===== config.mk =====
export PLATFORM = ihp-sg13g2
export DESIGN_NAME = adc_spi_tx
export DESIGN_NICKNAME = d
export VERILOG_FILES = /design/src/rtl/adc_spi_tx.sv
export SDC_FILE = /design/constraint.sdc
export NUM_CORES = 1
export LEC_CHECK = 0
export BUFFER_PORTS_ARGS = -buffer_cell sg13g2_buf_2
export CORE_MARGIN = 25
export CORE_UTILIZATION = 59
export DETAILED_ROUTE_END_ITERATION = 12
export GPL_ROUTABILITY_DRIVEN = 0
export PLACE_DENSITY_LB_ADDON = 0.08
export SYNTH_ARGS = -nofsm -noshare
export SYNTH_HDL_FRONTEND = slang
export SYNTH_SLANG_ARGS = --single-unit

===== constraint.sdc =====
create_clock -name clk -period 1.9 [get_ports clk]
set_input_delay 0.095 -clock clk [delete_from_list [all_inputs] [get_ports clk]]
set_output_delay 0.095 -clock clk [all_outputs]
set_load 0.02 [all_outputs]

===== src/rtl/adc_spi_tx.sv =====
// ADS5292 serial-port transmitter: shifts 24-bit {addr, data} words MSB-first on sen_n/sclk/sdata
// and sequences the register unit for auto configuration. Option: `ADC_SPI_SRESET_EN (software-reset frame first).
module adc_spi_tx #(
   parameter int CLK_DIV = 4
) (
   input  logic        clk,
   input  logic        rstb,
   input  logic [23:0] reg_in,
   input  logic        end_auto,
   input  logic        start,
   input  logic        auto_start,
   output logic        init_reg,
   output logic        incr_reg,
   output logic        auto_run,
   output logic        sclk,
   output logic        sdata,
   output logic        sen_n,
   output logic        busy,
   output logic        frame_done,
   output logic        auto_done
);

   typedef enum logic [2:0] {IDLE, SETUP, SHIFT_HI, SHIFT_LO, GAP} frame_state_t;
   typedef enum logic [2:0] {A_IDLE, A_INIT, A_LATCH, A_SEND, A_INCR} auto_state_t;

   localparam logic [7:0] DIV_LOAD = 8'(CLK_DIV - 1);

   frame_state_t f_state, f_state_nx;
   auto_state_t  a_state, a_state_nx;

   logic [7:0]  div_cnt, div_cnt_nx;
   logic [4:0]  bit_cnt, bit_cnt_nx;
   logic        gap_half, gap_half_nx;
   logic [23:0] shadow, shadow_nx;
   logic        end_latched, end_latched_nx;
   logic        sclk_nx, sdata_nx, sen_n_nx;
   logic        auto_done_nx;
   logic        launch;
   logic [23:0] launch_word;
   logic        frame_end;
`ifdef ADC_SPI_SRESET_EN
   logic        srst_phase, srst_phase_nx;
`endif

   // Last cycle of the second GAP half: the frame FSM returns to IDLE on this edge.
   assign frame_end = (f_state == GAP) && (div_cnt == 8'd0) && gap_half;

   // Auto sequencer and trigger arbitration (auto_start has priority over start).
   always_comb begin
      a_state_nx     = a_state;
      end_latched_nx = end_latched;
      auto_done_nx   = 1'b0;
      launch         = 1'b0;
      launch_word    = reg_in;
`ifdef ADC_SPI_SRESET_EN
      srst_phase_nx  = srst_phase;
`endif
      case (a_state)
         A_IDLE: begin
            if ((f_state == IDLE) && auto_start) begin
`ifdef ADC_SPI_SRESET_EN
               a_state_nx    = A_SEND;
               launch        = 1'b1;
               launch_word   = 24'h00_0001;
               srst_phase_nx = 1'b1;
`else
               a_state_nx    = A_INIT;
`endif
            end else if ((f_state == IDLE) && start) begin
               launch = 1'b1;
            end
         end
         A_INIT: begin
            a_state_nx = A_LATCH;
         end
         A_LATCH: begin
            launch         = 1'b1;
            end_latched_nx = end_auto;
            a_state_nx     = A_SEND;
         end
         A_SEND: begin
            if (frame_end) begin
`ifdef ADC_SPI_SRESET_EN
               if (srst_phase) begin
                  srst_phase_nx = 1'b0;
                  a_state_nx    = A_INIT;
               end else
`endif
               if (end_latched) begin
                  a_state_nx   = A_IDLE;
                  auto_done_nx = 1'b1;
               end else begin
                  a_state_nx   = A_INCR;
               end
            end
         end
         A_INCR: begin
            a_state_nx = A_LATCH;
         end
         default: begin
            a_state_nx = A_IDLE;
         end
      endcase
   end

   // Frame FSM: outputs are registered, so each state's pin values are set on entry.
   always_comb begin
      f_state_nx  = f_state;
      div_cnt_nx  = div_cnt;
      bit_cnt_nx  = bit_cnt;
      gap_half_nx = gap_half;
      shadow_nx   = shadow;
      sclk_nx     = sclk;
      sdata_nx    = sdata;
      sen_n_nx    = sen_n;
      case (f_state)
         IDLE: begin
            if (launch) begin
               f_state_nx = SETUP;
               shadow_nx  = launch_word;
               div_cnt_nx = DIV_LOAD;
               bit_cnt_nx = 5'd23;
               sen_n_nx   = 1'b0;
               sclk_nx    = 1'b0;
               sdata_nx   = launch_word[23];
            end
         end
         SETUP: begin
            if (div_cnt == 8'd0) begin
               f_state_nx = SHIFT_HI;
               div_cnt_nx = DIV_LOAD;
               sclk_nx    = 1'b1;
            end else begin
               div_cnt_nx = div_cnt - 8'd1;
            end
         end
         SHIFT_HI: begin
            if (div_cnt == 8'd0) begin
               f_state_nx = SHIFT_LO;
               div_cnt_nx = DIV_LOAD;
               sclk_nx    = 1'b0;
               // Bit 0 stays on sdata through its falling edge; earlier bits advance here.
               if (bit_cnt != 5'd0) begin
                  shadow_nx = {shadow[22:0], 1'b0};
                  sdata_nx  = shadow[22];
               end
            end else begin
               div_cnt_nx = div_cnt - 8'd1;
            end
         end
         SHIFT_LO: begin
            if (div_cnt == 8'd0) begin
               div_cnt_nx = DIV_LOAD;
               if (bit_cnt == 5'd0) begin
                  f_state_nx  = GAP;
                  gap_half_nx = 1'b0;
                  sen_n_nx    = 1'b1;
                  sdata_nx    = 1'b0;
               end else begin
                  f_state_nx = SHIFT_HI;
                  bit_cnt_nx = bit_cnt - 5'd1;
                  sclk_nx    = 1'b1;
               end
            end else begin
               div_cnt_nx = div_cnt - 8'd1;
            end
         end
         GAP: begin
            // Two divider periods; the half flag keeps the divider at 8 bits for any CLK_DIV.
            if (div_cnt == 8'd0) begin
               div_cnt_nx = DIV_LOAD;
               if (gap_half) begin
                  f_state_nx = IDLE;
               end else begin
                  gap_half_nx = 1'b1;
               end
            end else begin
               div_cnt_nx = div_cnt - 8'd1;
            end
         end
         default: begin
            f_state_nx = IDLE;
            sen_n_nx   = 1'b1;
            sclk_nx    = 1'b0;
            sdata_nx   = 1'b0;
         end
      endcase
   end

   always_ff @(posedge clk or negedge rstb) begin
      if (!rstb) begin
         f_state     <= IDLE;
         a_state     <= A_IDLE;
         div_cnt     <= 8'd0;
         bit_cnt     <= 5'd0;
         gap_half    <= 1'b0;
         shadow      <= 24'd0;
         end_latched <= 1'b0;
         sclk        <= 1'b0;
         sdata       <= 1'b0;
         sen_n       <= 1'b1;
         busy        <= 1'b0;
         auto_run    <= 1'b0;
         init_reg    <= 1'b0;
         incr_reg    <= 1'b0;
         frame_done  <= 1'b0;
         auto_done   <= 1'b0;
      end else begin
         f_state     <= f_state_nx;
         a_state     <= a_state_nx;
         div_cnt     <= div_cnt_nx;
         bit_cnt     <= bit_cnt_nx;
         gap_half    <= gap_half_nx;
         shadow      <= shadow_nx;
         end_latched <= end_latched_nx;
         sclk        <= sclk_nx;
         sdata       <= sdata_nx;
         sen_n       <= sen_n_nx;
         busy        <= (f_state_nx != IDLE) || (a_state_nx != A_IDLE);
         auto_run    <= (a_state_nx != A_IDLE);
         init_reg    <= (a_state_nx == A_INIT);
         incr_reg    <= (a_state_nx == A_INCR);
         frame_done  <= frame_end;
         auto_done   <= auto_done_nx;
      end
   end

`ifdef ADC_SPI_SRESET_EN
   always_ff @(posedge clk or negedge rstb) begin
      if (!rstb) begin
         srst_phase <= 1'b0;
      end else begin
         srst_phase <= srst_phase_nx;
      end
   end
`endif

endmodule


Yosys cells after proc, flatten, opt, wreduce, memory -nomap -nowiden
Cells that the tools add are included.

Register bits after elaboration: 53. Bits of input ports: 29. Output and inout port bits: 9. Word-level logic and storage cells: 111.

$add $sub $neg: 2. Equal/unequal tests: 18. Multiplexer cells: 45. Bitwise operators: 3. Reductions and logical operators: 27.

Operator list (number): $mux W23 (3); $pmux W23 S2 (1); $mux W3 (10); $mux W1 (17); $mux W8 (2); $pmux W8 S2 (1); $reduce_and A4 Y1 (4); $mux W5 (3); $pmux W3 S5 (1); $ne A2 B2 Y1 const B (7); $eq A3 B2 Y1 const B (4); $pmux W3 S4 (1); $reduce_and A6 Y1 (2); $pmux W5 S2 (1); $eq A3 B1 Y1 const B (3); $eq A3 B3 Y1 const B (3); $logic_not A8 Y1 (1); $reduce_bool A2 Y1 (4); $sub A8 B1 Y8 const B (1); $logic_not A3 Y1 (2); $reduce_bool A3 Y1 (2); $logic_not A5 Y1 (1); $pmux W1 S5 (1); $reduce_bool A5 Y1 (1); 12 further kinds (19).

Longest topological paths before layout
Gate-level depths: netlist of run 1.

Depth in word-level cells: 9. Mapped depth: 8. Gate-level depth less buffers: 5.

Least setup slack after synthesis of run 1
Ideal clock, no wire load.

Kind: register to register. Start: reg div_cnt[0]. End: reg shadow[15]. Library setup time: 0.138 ns. Arrival time: 1.042 ns. Data required time: 1.762 ns. Setup slack: 0.720 ns. Stages on the path, launching flop included: 8. Buffers on the path: 3. Period minus slack after synthesis: 1.180 ns. Cells stage by stage: dfrbpq_1 -> nor3_2 -> and3_1 -> buf_8 -> nand4_1 -> buf_4 -> buf_8 -> a221oi_1.

Longest elaborated chain between the ends: 3.

RTL lines: from (decl) (RTL line 31) `logic [7:0] div_cnt, div_cnt_nx;`; from (signal assigned) (RTL line 211) `div_cnt <= div_cnt_nx;`; $logic_not A8 Y1 (RTL line 138) `if (div_cnt == 8'd0) begin`; $ne A2 B2 Y1 (no source line); $reduce_and A4 Y1 (no source line); to (signal assigned) (RTL line 214) `shadow <= shadow_nx;`; to (decl) (RTL line 34) `logic [23:0] shadow, shadow_nx;`.

No other way between the ends. A chain may end at the register's enable or synchronous reset.

Final worst setup path of run 1
Ends and elaborated chain as after synthesis.

==> metrics.txt, run 1 <==
Mapped Cells=315; internal power=0.00166 W; average cell area after synthesis=16.0 um2; Final ANT Viol Nets=0; max cap viols=0; DP Wirelength=6.80 mm; Worst-path clk slew=50 ps; Worst Path Required=1990 ps; Peak VDD IR=2.19 mV; sequential share of the synthesized area=50.5%; final hold violation count=0; full die area=20,300 um2; PD cells=347 nW/um2; Via density=6.27; delay of the slowest cell on the worst path=270 ps; Die W=142 um; GR Util All Layers=6.03%; combinational power share=3.2%; Clock Latency Late Sink=230 ps; initial antenna violation count=0; H-tree depth=3; IO Pins=38; Cells after DPL=368; total clock sinks=52; max reg flops=23; largest registers=shadow (23), div_cnt (8), bit_cnt (5); vias=2,389; final setup TNS=0 ps; critical path peak fanout=8; drt drc=0; Biggest register=shadow; element type at the critical path start=flip-flop; Syn Nets=344; Setup Viol. Count Final=0; drt total wl=8.71 mm; IO Port Bufs=37; Setup crit end kind=flip-flop; Core Rows=24; # hold bufs at CTS=0; Cell Chain, Critical Path=nor3_2 > and3_1 > nand4_1 > buf_1 > buf_1 > a221oi_1; Net Sw Power=0.000271 W; Slew Viols, Final=0; HP Class=in -> reg; TritonCTS buffer count=9; CP max stage cell=and3_1; Period minus WS final=1500 ps; Worst Path Arrival=1580 ps; Synth Cell Area=5040 um2; DR pass1 iterations=4; Synth top area share=50.5%; antenna cell count=0; dominant synthesized flop cell=dfrbpq_1; total global routing overflow=0; Rel. slew slack=86.9%; WS Path Type=reg -> reg; clock skew=7.04 ps; register area=2550 um2; first-pass GRT wire length=13.9 mm; top cells by area, synth=dfrbpq_1, nor2_1, a221oi_1; total core area=8320 um2; switching part of the total=14.0%; RSZ-0062 raised after global routing=false; measured slew at the worst slew-check pin=329 ps; fillers=423; status=finished clean; max-fanout violation count=0; routed length per instance=22.9 um; YS warnings=1; Starting Density=60.6%; Seq cells post-synth=52; number of global-route vias before repair=2,403; Tap Count=0; post-CTS sizing=0; largest net degree at the start of global routing=9; count leader, synth=nor2_1; area taken by multi-input logic gates=2090 um2; top post-synthesis cells by count=nor2_1, dfrbpq_1, inv_1; Area growth, synth to finish=10.3%; fmax=668 MHz; layout cell share with drive strength beyond 1=13.6%; cell mode on critical path=buf_1; Final #Nets=408; Seq pwr share=75.5%; leading area contributor after synthesis=dfrbpq_1; Top delay family on crit path=simple AND/OR/NAND/NOR gates; Non-Filler Instances=381; Synth cell types=28; period utilization=78.7%; Clock power frac=21.4%; root buffer cell=buf_4; chip height=142 um; post-CTS setup buffer count=0; maximum root-to-sink buffer count=2; P_leak=201 nW; DRT iter0 DRCs=235; CTS tree=done; Worst Path Buf+Inv=2
[routing by layer]
metal | GRT usage, % | routed length [um]
Metal2 | 15.1 | 4420
Metal5 | 0 | 0
Metal3 | 9.56 | 3970
Metal4 | 0.163 | 319
[per-stage QoR]
step	util (%)	hold WS (ps)	instance area [um2]	setup slack [ps]	total power [W]
2_1_floorplan	-	192	5040	720	0.00150
5_1_grt	66.9	11.5	5560	277	0.00199
6_report	66.9	38.6	5560	404	0.00193
4_1_cts	66.9	26.0	5560	405	0.00195
3_5_place_dp	65.1	276	5410	419	0.00154
3_3_place_gp	65.1	270	5410	467	0.00154
[cells in the final DEF, fill, tap and decap left out, types with 2 or more instances in the layout]
cell type / synthesis / routed
a21o_1: 4 / 4
a21oi_1: 16 / 16
a221oi_1: 27 / 27
a22oi_1: 2 / 2
and2_1: 5 / 5
and3_1: 7 / 7
buf_1: 6 / 30
buf_2: 3 / 38
buf_4: 2 / 9
dfrbpq_1: 52 / 52
inv_1: 34 / 38
mux2_1: 3 / 3
nand2_1: 16 / 16
nand2b_1: 6 / 6
nand3_1: 5 / 5
nand3b_1: 3 / 3
nand4_1: 6 / 6
nor2_1: 62 / 62
nor2b_1: 2 / 2
nor3_1: 9 / 9
nor3_2: 4 / 4
nor4_1: 3 / 3
o21ai_1: 22 / 22
or2_1: 4 / 4
or3_1: 5 / 5
[final timing paths]
check,startpoint,end,slack (ps),cells after the start
worst max-delay path,div_cnt[0],shadow[15],400,6
worst min-delay path,reg_in[11],shadow[11],40,3
worst max register to register,div_cnt[0],shadow[15],400,6
worst min register to register,div_cnt[7],div_cnt[7],300,2
max in group asynchronous,rstb,bit_cnt[0],1280,3
min in group asynchronous,rstb,shadow[9],90,1
[power groups by stage]
stage,Clock [W],Combinational [W],Sequential [W]
after CTS,0.000426,0.0000626,0.00146
after detailed placement,0,0.0000618,0.00148
final,0.000413,0.0000614,0.00146
after floorplan,0,0.0000204,0.00148
after global routing,0.000466,0.0000703,0.00146
after global placement,0,0.0000607,0.00148
[worst reg2reg max path: cells and delay by family (launching register included)]
family / cells / stage delay [ps]
buffers and inverters: 2 / 340
AOI/OAI and AO/OA: 1 / 150
DFF: 1 / 220
and+or+nand+nor: 3 / 640
[cells by family after synthesis]
logic type | count (synthesis) | synth area share, %
mux | 3 | 1.08
flops | 52 | 50.5
buf+inv | 50 | 7.99
compound gates | 71 | 16.0
simple gates | 139 | 24.4
[area by class of cell]
| type | instances | share of cell area (%) |
|---|---|---|
| Clock buffer | 9 | 2.35 |
| Clock inverter | 4 | 0.391 |
| Inverter | 34 | 3.33 |
| Multi-Input combinational cell | 213 | 37.6 |
| Sequential cell | 52 | 45.8 |
| Timing Repair Buffer | 69 | 10.5 |
(Power assumes the default switching activity.)
==> inputs of run 2 (changes only) <==
--- a/config.mk
+++ b/config.mk
@@ -7,7 +7,7 @@
 export LEC_CHECK = 0
 export BUFFER_PORTS_ARGS = -buffer_cell sg13g2_buf_2
 export CORE_MARGIN = 25
-export CORE_UTILIZATION = 59
+export CORE_UTILIZATION = 58
 export DETAILED_ROUTE_END_ITERATION = 12
 export GPL_ROUTABILITY_DRIVEN = 0
 export PLACE_DENSITY_LB_ADDON = 0.08
==> constraint.sdc (replaced) <==
create_clock -name clk -period 1.6 [get_ports clk]
set_input_delay 0.08 -clock clk [delete_from_list [all_inputs] [get_ports clk]]
set_output_delay 0.08 -clock clk [all_outputs]
set_load 0.02 [all_outputs]
==> metrics.txt, run 2 (synthesized netlist as in run 1, its figures left out) <==
status=finished clean (unchanged); full die area=20,500 um2 (was 20,300 um2); H-tree depth=3 (unchanged); Net Sw Power=0.000316 W (was 0.000271 W); post-CTS sizing=0 (unchanged); IO Port Bufs=37 (unchanged); total core area=8400 um2 (was 8320 um2); CTS tree=done (unchanged); post-CTS setup buffer count=0 (unchanged); element type at the critical path start=flip-flop (unchanged); Starting Density=60.0% (was 60.6%); routed length per instance=22.8 um (was 22.9 um); vias=2,434 (was 2,389); max reg flops=23 (unchanged); WL Metal2=4.52 mm (was 4.42 mm); antenna cell count=0 (unchanged); DRT iter0 DRCs=263 (was 235); Setup Viol. Count Final=0 (unchanged); initial antenna violation count=0 (unchanged); GR Util All Layers=6.17% (was 6.03%); fillers=433 (was 423); HP Class=in -> reg (unchanged); chip height=143 um (was 142 um); Via density=6.29 (was 6.27); Final #Nets=414 (was 408); Tap Count=0 (unchanged); total clock sinks=52 (unchanged); largest registers=shadow (23), div_cnt (8), bit_cnt (5) (unchanged); Metal4 WL post-DR=388 um (was 319 um); pre-CTS setup slack=243 ps (was 419 ps); Worst Path Required=1680 ps (was 1990 ps); RSZ-0062 raised after global routing=false (unchanged); max-fanout violation count=0 (unchanged); clock skew=10.3 ps (was 7.04 ps); final hold slack=27.4 ps (was 38.6 ps); Seq pwr share=75.6% (was 75.5%); switching part of the total=13.8% (was 14.0%); layout cell share with drive strength beyond 1=13.2% (was 13.6%); P_leak=203 nW (was 201 nW); drt total wl=8.84 mm (was 8.71 mm); WS Path Type=reg -> reg (unchanged); CP max stage cell=nor3_2 (was and3_1); Slew Viols, Final=0 (unchanged); maximum root-to-sink buffer count=2 (unchanged); Worst Path Arrival=1460 ps (was 1580 ps); commonest non-fill, non-tap cell in the layout=nor2_1 (unchanged); Biggest register=shadow (unchanged); measured slew at the worst slew-check pin=303 ps (was 329 ps); # hold bufs at CTS=0 (unchanged); max cap viols=0 (unchanged); drt drc=0 (unchanged); root buffer cell=buf_4 (unchanged); final setup TNS=0 ps (unchanged); leading cell types in the layout, fill and taps excluded=nor2_1, dfrbpq_1, inv_1, buf_2, buf_1 (unchanged); number of global-route vias before repair=2,386 (was 2,403); DP Wirelength=7.07 mm (was 6.80 mm); Final ANT Viol Nets=0 (unchanged); Peak VDD IR=5.34 mV (was 2.19 mV); TritonCTS buffer count=9 (unchanged); Setup crit end kind=flip-flop (unchanged); Area growth, synth to finish=10.9% (was 10.3%); period utilization=86.4% (was 78.7%); Clock power frac=21.2% (was 21.4%); Final WS setup=217 ps (was 404 ps); fin util=66.5% (was 66.9%); fmax=723 MHz (was 668 MHz); final hold violation count=0 (unchanged); Top delay family on crit path=simple AND/OR/NAND/NOR gates (unchanged); Worst Path Buf+Inv=2 (unchanged); Core Rows=24 (unchanged); PD cells=410 nW/um2 (was 347 nW/um2); Rel. slew slack=87.9% (was 86.9%); cell mode on critical path=buf_1 (unchanged); Worst-path clk slew=50 ps (about the same); Period minus WS final=1380 ps (was 1500 ps); delay of the slowest cell on the worst path=240 ps (was 270 ps); Metal3 WL=3.94 mm (was 3.97 mm); largest net degree at the start of global routing=9 (unchanged); combinational power share=3.2% (about the same); first-pass GRT wire length=14.3 mm (was 13.9 mm); total global routing overflow=0 (unchanged); Clock Latency Late Sink=230 ps (about the same); Die W=143 um (was 142 um); Power Total=0.00229 W (was 0.00193 W); critical path peak fanout=8 (unchanged); internal power=0.00197 W (was 0.00166 W); IO Pins=38 (unchanged); Cell Chain, Critical Path=nor3_2 > and3_1 > nand4_1 > buf_1 > buf_1 > a221oi_1 (unchanged); DR pass1 iterations=4 (unchanged)
-- run 2: area by class of cell --
type / instances / area [um2] / area share [%]
clock buffer: 9 / 131 / 2.34
clock inverter: 4 / 21.8 / 0.389
inverter: 34 / 185 / 3.31
multi-input combinational: 213 / 2090 / 37.4
sequential: 52 / 2550 / 45.6
timing repair buffer: 75 / 613 / 11.0
-- run 2: power by group through the flow --
stage               Clock [W]  Combinational [W]  Sequential [W]
finish               0.000485          0.0000733         0.00173
global route         0.000557          0.0000836         0.00173
CTS                  0.000508          0.0000748         0.00173
detailed placement          0          0.0000742         0.00175
global placement            0          0.0000728         0.00175
floorplan                   0          0.0000242         0.00175
-- run 2: final timing paths --
check / slack (ps) / end / cells after the start / from
max: 220 / shadow[4] / 6 / div_cnt[0]
min: 30 / shadow[10] / 3 / reg_in[10]
max reg2reg: 220 / shadow[4] / 6 / div_cnt[0]
min reg2reg: 300 / div_cnt[7] / 2 / div_cnt[7]
max in group asynchronous: 990 / sclk / 3 / rstb
min in group asynchronous: 100 / shadow[14] / 1 / rstb
-- run 2: worst reg2reg max path, stage by stage, from the launching register on --
cell	delay (ps)
dfrbpq_1	230
nor3_2	240
and3_1	190
nand4_1	140
buf_1	160
buf_1	140
a221oi_1	150
-- run 2: per-stage QoR --
stage / instances / area (um2)
3_5_place_dp: 374 / 5440
3_3_place_gp: 374 / 5440
6_report: 387 / 5590
2_1_floorplan: 315 / 5040
4_1_cts: 387 / 5590
5_1_grt: 387 / 5590
-- run 2: metal layers --
layer   GRT usage (%)  up-vias  part of all wire [%]
Metal1              -     1285                     -
Metal3           9.57       63                    45
Metal5              0        -                     0
Metal4              0        0                   4.4
Metal2           15.8     1086                    51
==> inputs of run 3 (changes only) <==
--- a/config.mk
+++ b/config.mk
@@ -5,7 +5,9 @@
 export SDC_FILE = /design/constraint.sdc
 export NUM_CORES = 1
 export LEC_CHECK = 0
-export BUFFER_PORTS_ARGS = -buffer_cell sg13g2_buf_2
+export BUFFER_PORTS_ARGS = -buffer_cell sg13g2_buf_4
+export CAP_MARGIN = 20
+export CORE_ASPECT_RATIO = 1.2
 export CORE_MARGIN = 25
 export CORE_UTILIZATION = 58
 export DETAILED_ROUTE_END_ITERATION = 12
==> metrics.txt, run 3 (synthesized netlist as in run 1, its figures left out) <==
commonest non-fill, non-tap cell in the layout=nor2_1 (unchanged); final hold violation count=0 (unchanged); Slew Viols, Final=0 (unchanged); fin util=70.7% (was 66.5%); Area growth, synth to finish=16.4% (was 10.9%); routed length per instance=23.6 um (was 22.8 um); WS Path Type=reg -> reg (unchanged); max reg flops=23 (unchanged); Metal4 WL post-DR=261 um (was 388 um); Setup crit end kind=flip-flop (unchanged); period utilization=86.5% (was 86.4%); Metal3 WL=3.87 mm (was 3.94 mm); maximum root-to-sink buffer count=2 (unchanged); chip height=152 um (was 143 um); DR pass1 iterations=4 (unchanged); drt total wl=9.26 mm (was 8.84 mm); pre-CTS setup slack=197 ps (was 243 ps); Core Rows=26 (was 24); P_leak=186 nW (was 203 nW); TritonCTS buffer count=9 (unchanged); total core area=8300 um2 (was 8400 um2); total global routing overflow=0 (unchanged); status=finished clean (unchanged); Starting Density=60.8% (was 60.0%); initial antenna violation count=0 (unchanged); GR Util All Layers=6.29% (was 6.17%); PD cells=396 nW/um2 (was 410 nW/um2); RSZ-0062 raised after global routing=false (unchanged); H-tree depth=3 (unchanged); DP Wirelength=7.30 mm (was 7.07 mm); Rel. slew slack=87.9% (about the same); antenna cell count=0 (unchanged); measured slew at the worst slew-check pin=304 ps (was 303 ps); total clock sinks=52 (unchanged); CTS tree=done (unchanged); Period minus WS final=1380 ps (about the same); Die W=135 um (was 143 um); max-fanout violation count=0 (unchanged); first-pass GRT wire length=14.9 mm (was 14.3 mm); element type at the critical path start=flip-flop (unchanged); max cap viols=0 (unchanged); Setup Viol. Count Final=0 (unchanged); Final #Nets=419 (was 414); Final ANT Viol Nets=0 (unchanged); IO Pins=38 (unchanged); number of global-route vias before repair=2,457 (was 2,386); clock skew=9.44 ps (was 10.3 ps); Via density=6.39 (was 6.29); drt drc=0 (unchanged); DRT iter0 DRCs=131 (was 263); Worst Path Required=1690 ps (was 1680 ps); full die area=20,600 um2 (was 20,500 um2); largest registers=shadow (23), div_cnt (8), bit_cnt (5) (unchanged); leading cell types in the layout, fill and taps excluded=nor2_1, dfrbpq_1, buf_4, inv_1, buf_1 (was nor2_1, dfrbpq_1, inv_1, buf_2, buf_1); IO Port Bufs=37 (unchanged); post-CTS setup buffer count=0 (unchanged); Worst Path Arrival=1470 ps (was 1460 ps); fmax=723 MHz (about the same); max layer used=Metal5 (was Metal4); critical path peak fanout=8 (unchanged); HP Class=in -> reg (unchanged); WL Metal2=5.11 mm (was 4.52 mm); largest net degree at the start of global routing=9 (unchanged); Final WS setup=216 ps (was 217 ps); layout cell share with drive strength beyond 1=13.5% (was 13.2%); Peak VDD IR=2.85 mV (was 5.34 mV); Worst-path clk slew=50 ps (about the same); vias=2,506 (was 2,434); Biggest register=shadow (unchanged); Clock Latency Late Sink=240 ps (was 230 ps); final setup TNS=0 ps (unchanged); Tap Count=0 (unchanged); root buffer cell=buf_4 (unchanged)
==> run 3: cell types whose count changed in the layout (fill, tap and decap cells not counted) <==
cell           delta
buf_1             -1
dlygate4sd3_1     +4
buf_2            -35
buf_4            +37
==> run 3: report_power, final <==
group          switching, W  internal [W]  total [W]
sequential       0.00000896       0.00172    0.00173
combinational     0.0000400     0.0000558  0.0000958
clock              0.000279      0.000215   0.000494
total              0.000328       0.00199    0.00232
==> run 3: worst max-delay path, cell delays in order, from the launching register on <==
cell and delay, ps:
dfrbpq_1 230, nor3_2 180, and3_1 180, nand4_1 160, buf_1 170, buf_1 160, a221oi_1 170
==> run 3: timing repair <==
item / CTS / global route
endpoints found under the setup margin: 0 / 0
hold buffers: 0 / 4
endpoints found under the hold margin: 0 / 4
gates resized for setup: 0 / 0
==> run 3: through the flow <==
stage | total power (W) | hold WS, ps | area [um2] | instances
after floorplan | 0.00178 | 177 | 5040 | 315
after global placement | 0.00184 | 256 | 5650 | 375
after detailed placement | 0.00185 | 260 | 5650 | 375
after CTS | 0.00233 | 2.08 | 5800 | 388
after global routing | 0.00240 | 0.945 | 5870 | 392
final | 0.00232 | 21.8 | 5870 | 392
==> run 3: path summary, 6_finish.rpt <==
path | from | to | slack [ps] | depth (start not counted)
setup / recovery | div_cnt[0] | shadow[17] | 220 | 6
hold reg to reg | div_cnt[7] | div_cnt[7] | 310 | 2
min in group asynchronous | rstb | div_cnt[5] | 40 | 1
setup reg to reg | div_cnt[0] | shadow[17] | 220 | 6
max in group asynchronous | rstb | shadow[7] | 1020 | 3
hold / removal | reg_in[19] | shadow[19] | 20 | 3
==> run 3: layout make-up <==
| type | instances | area [um2] |
|---|---|---|
| clock inverter | 4 | 21.8 |
| clock buffer | 9 | 131 |
| multi-input combinational | 213 | 2090 |
| inverter | 34 | 185 |
| timing repair buffer | 80 | 891 |
| sequential | 52 | 2550 |
| fill | 393 | 2430 |
==> run 3: metal layers <==
layer   vias up  track usage [%]
Metal1     1297                -
Metal2     1150             16.4
Metal3       57             9.38
Metal4        2                0
Metal5        -                0
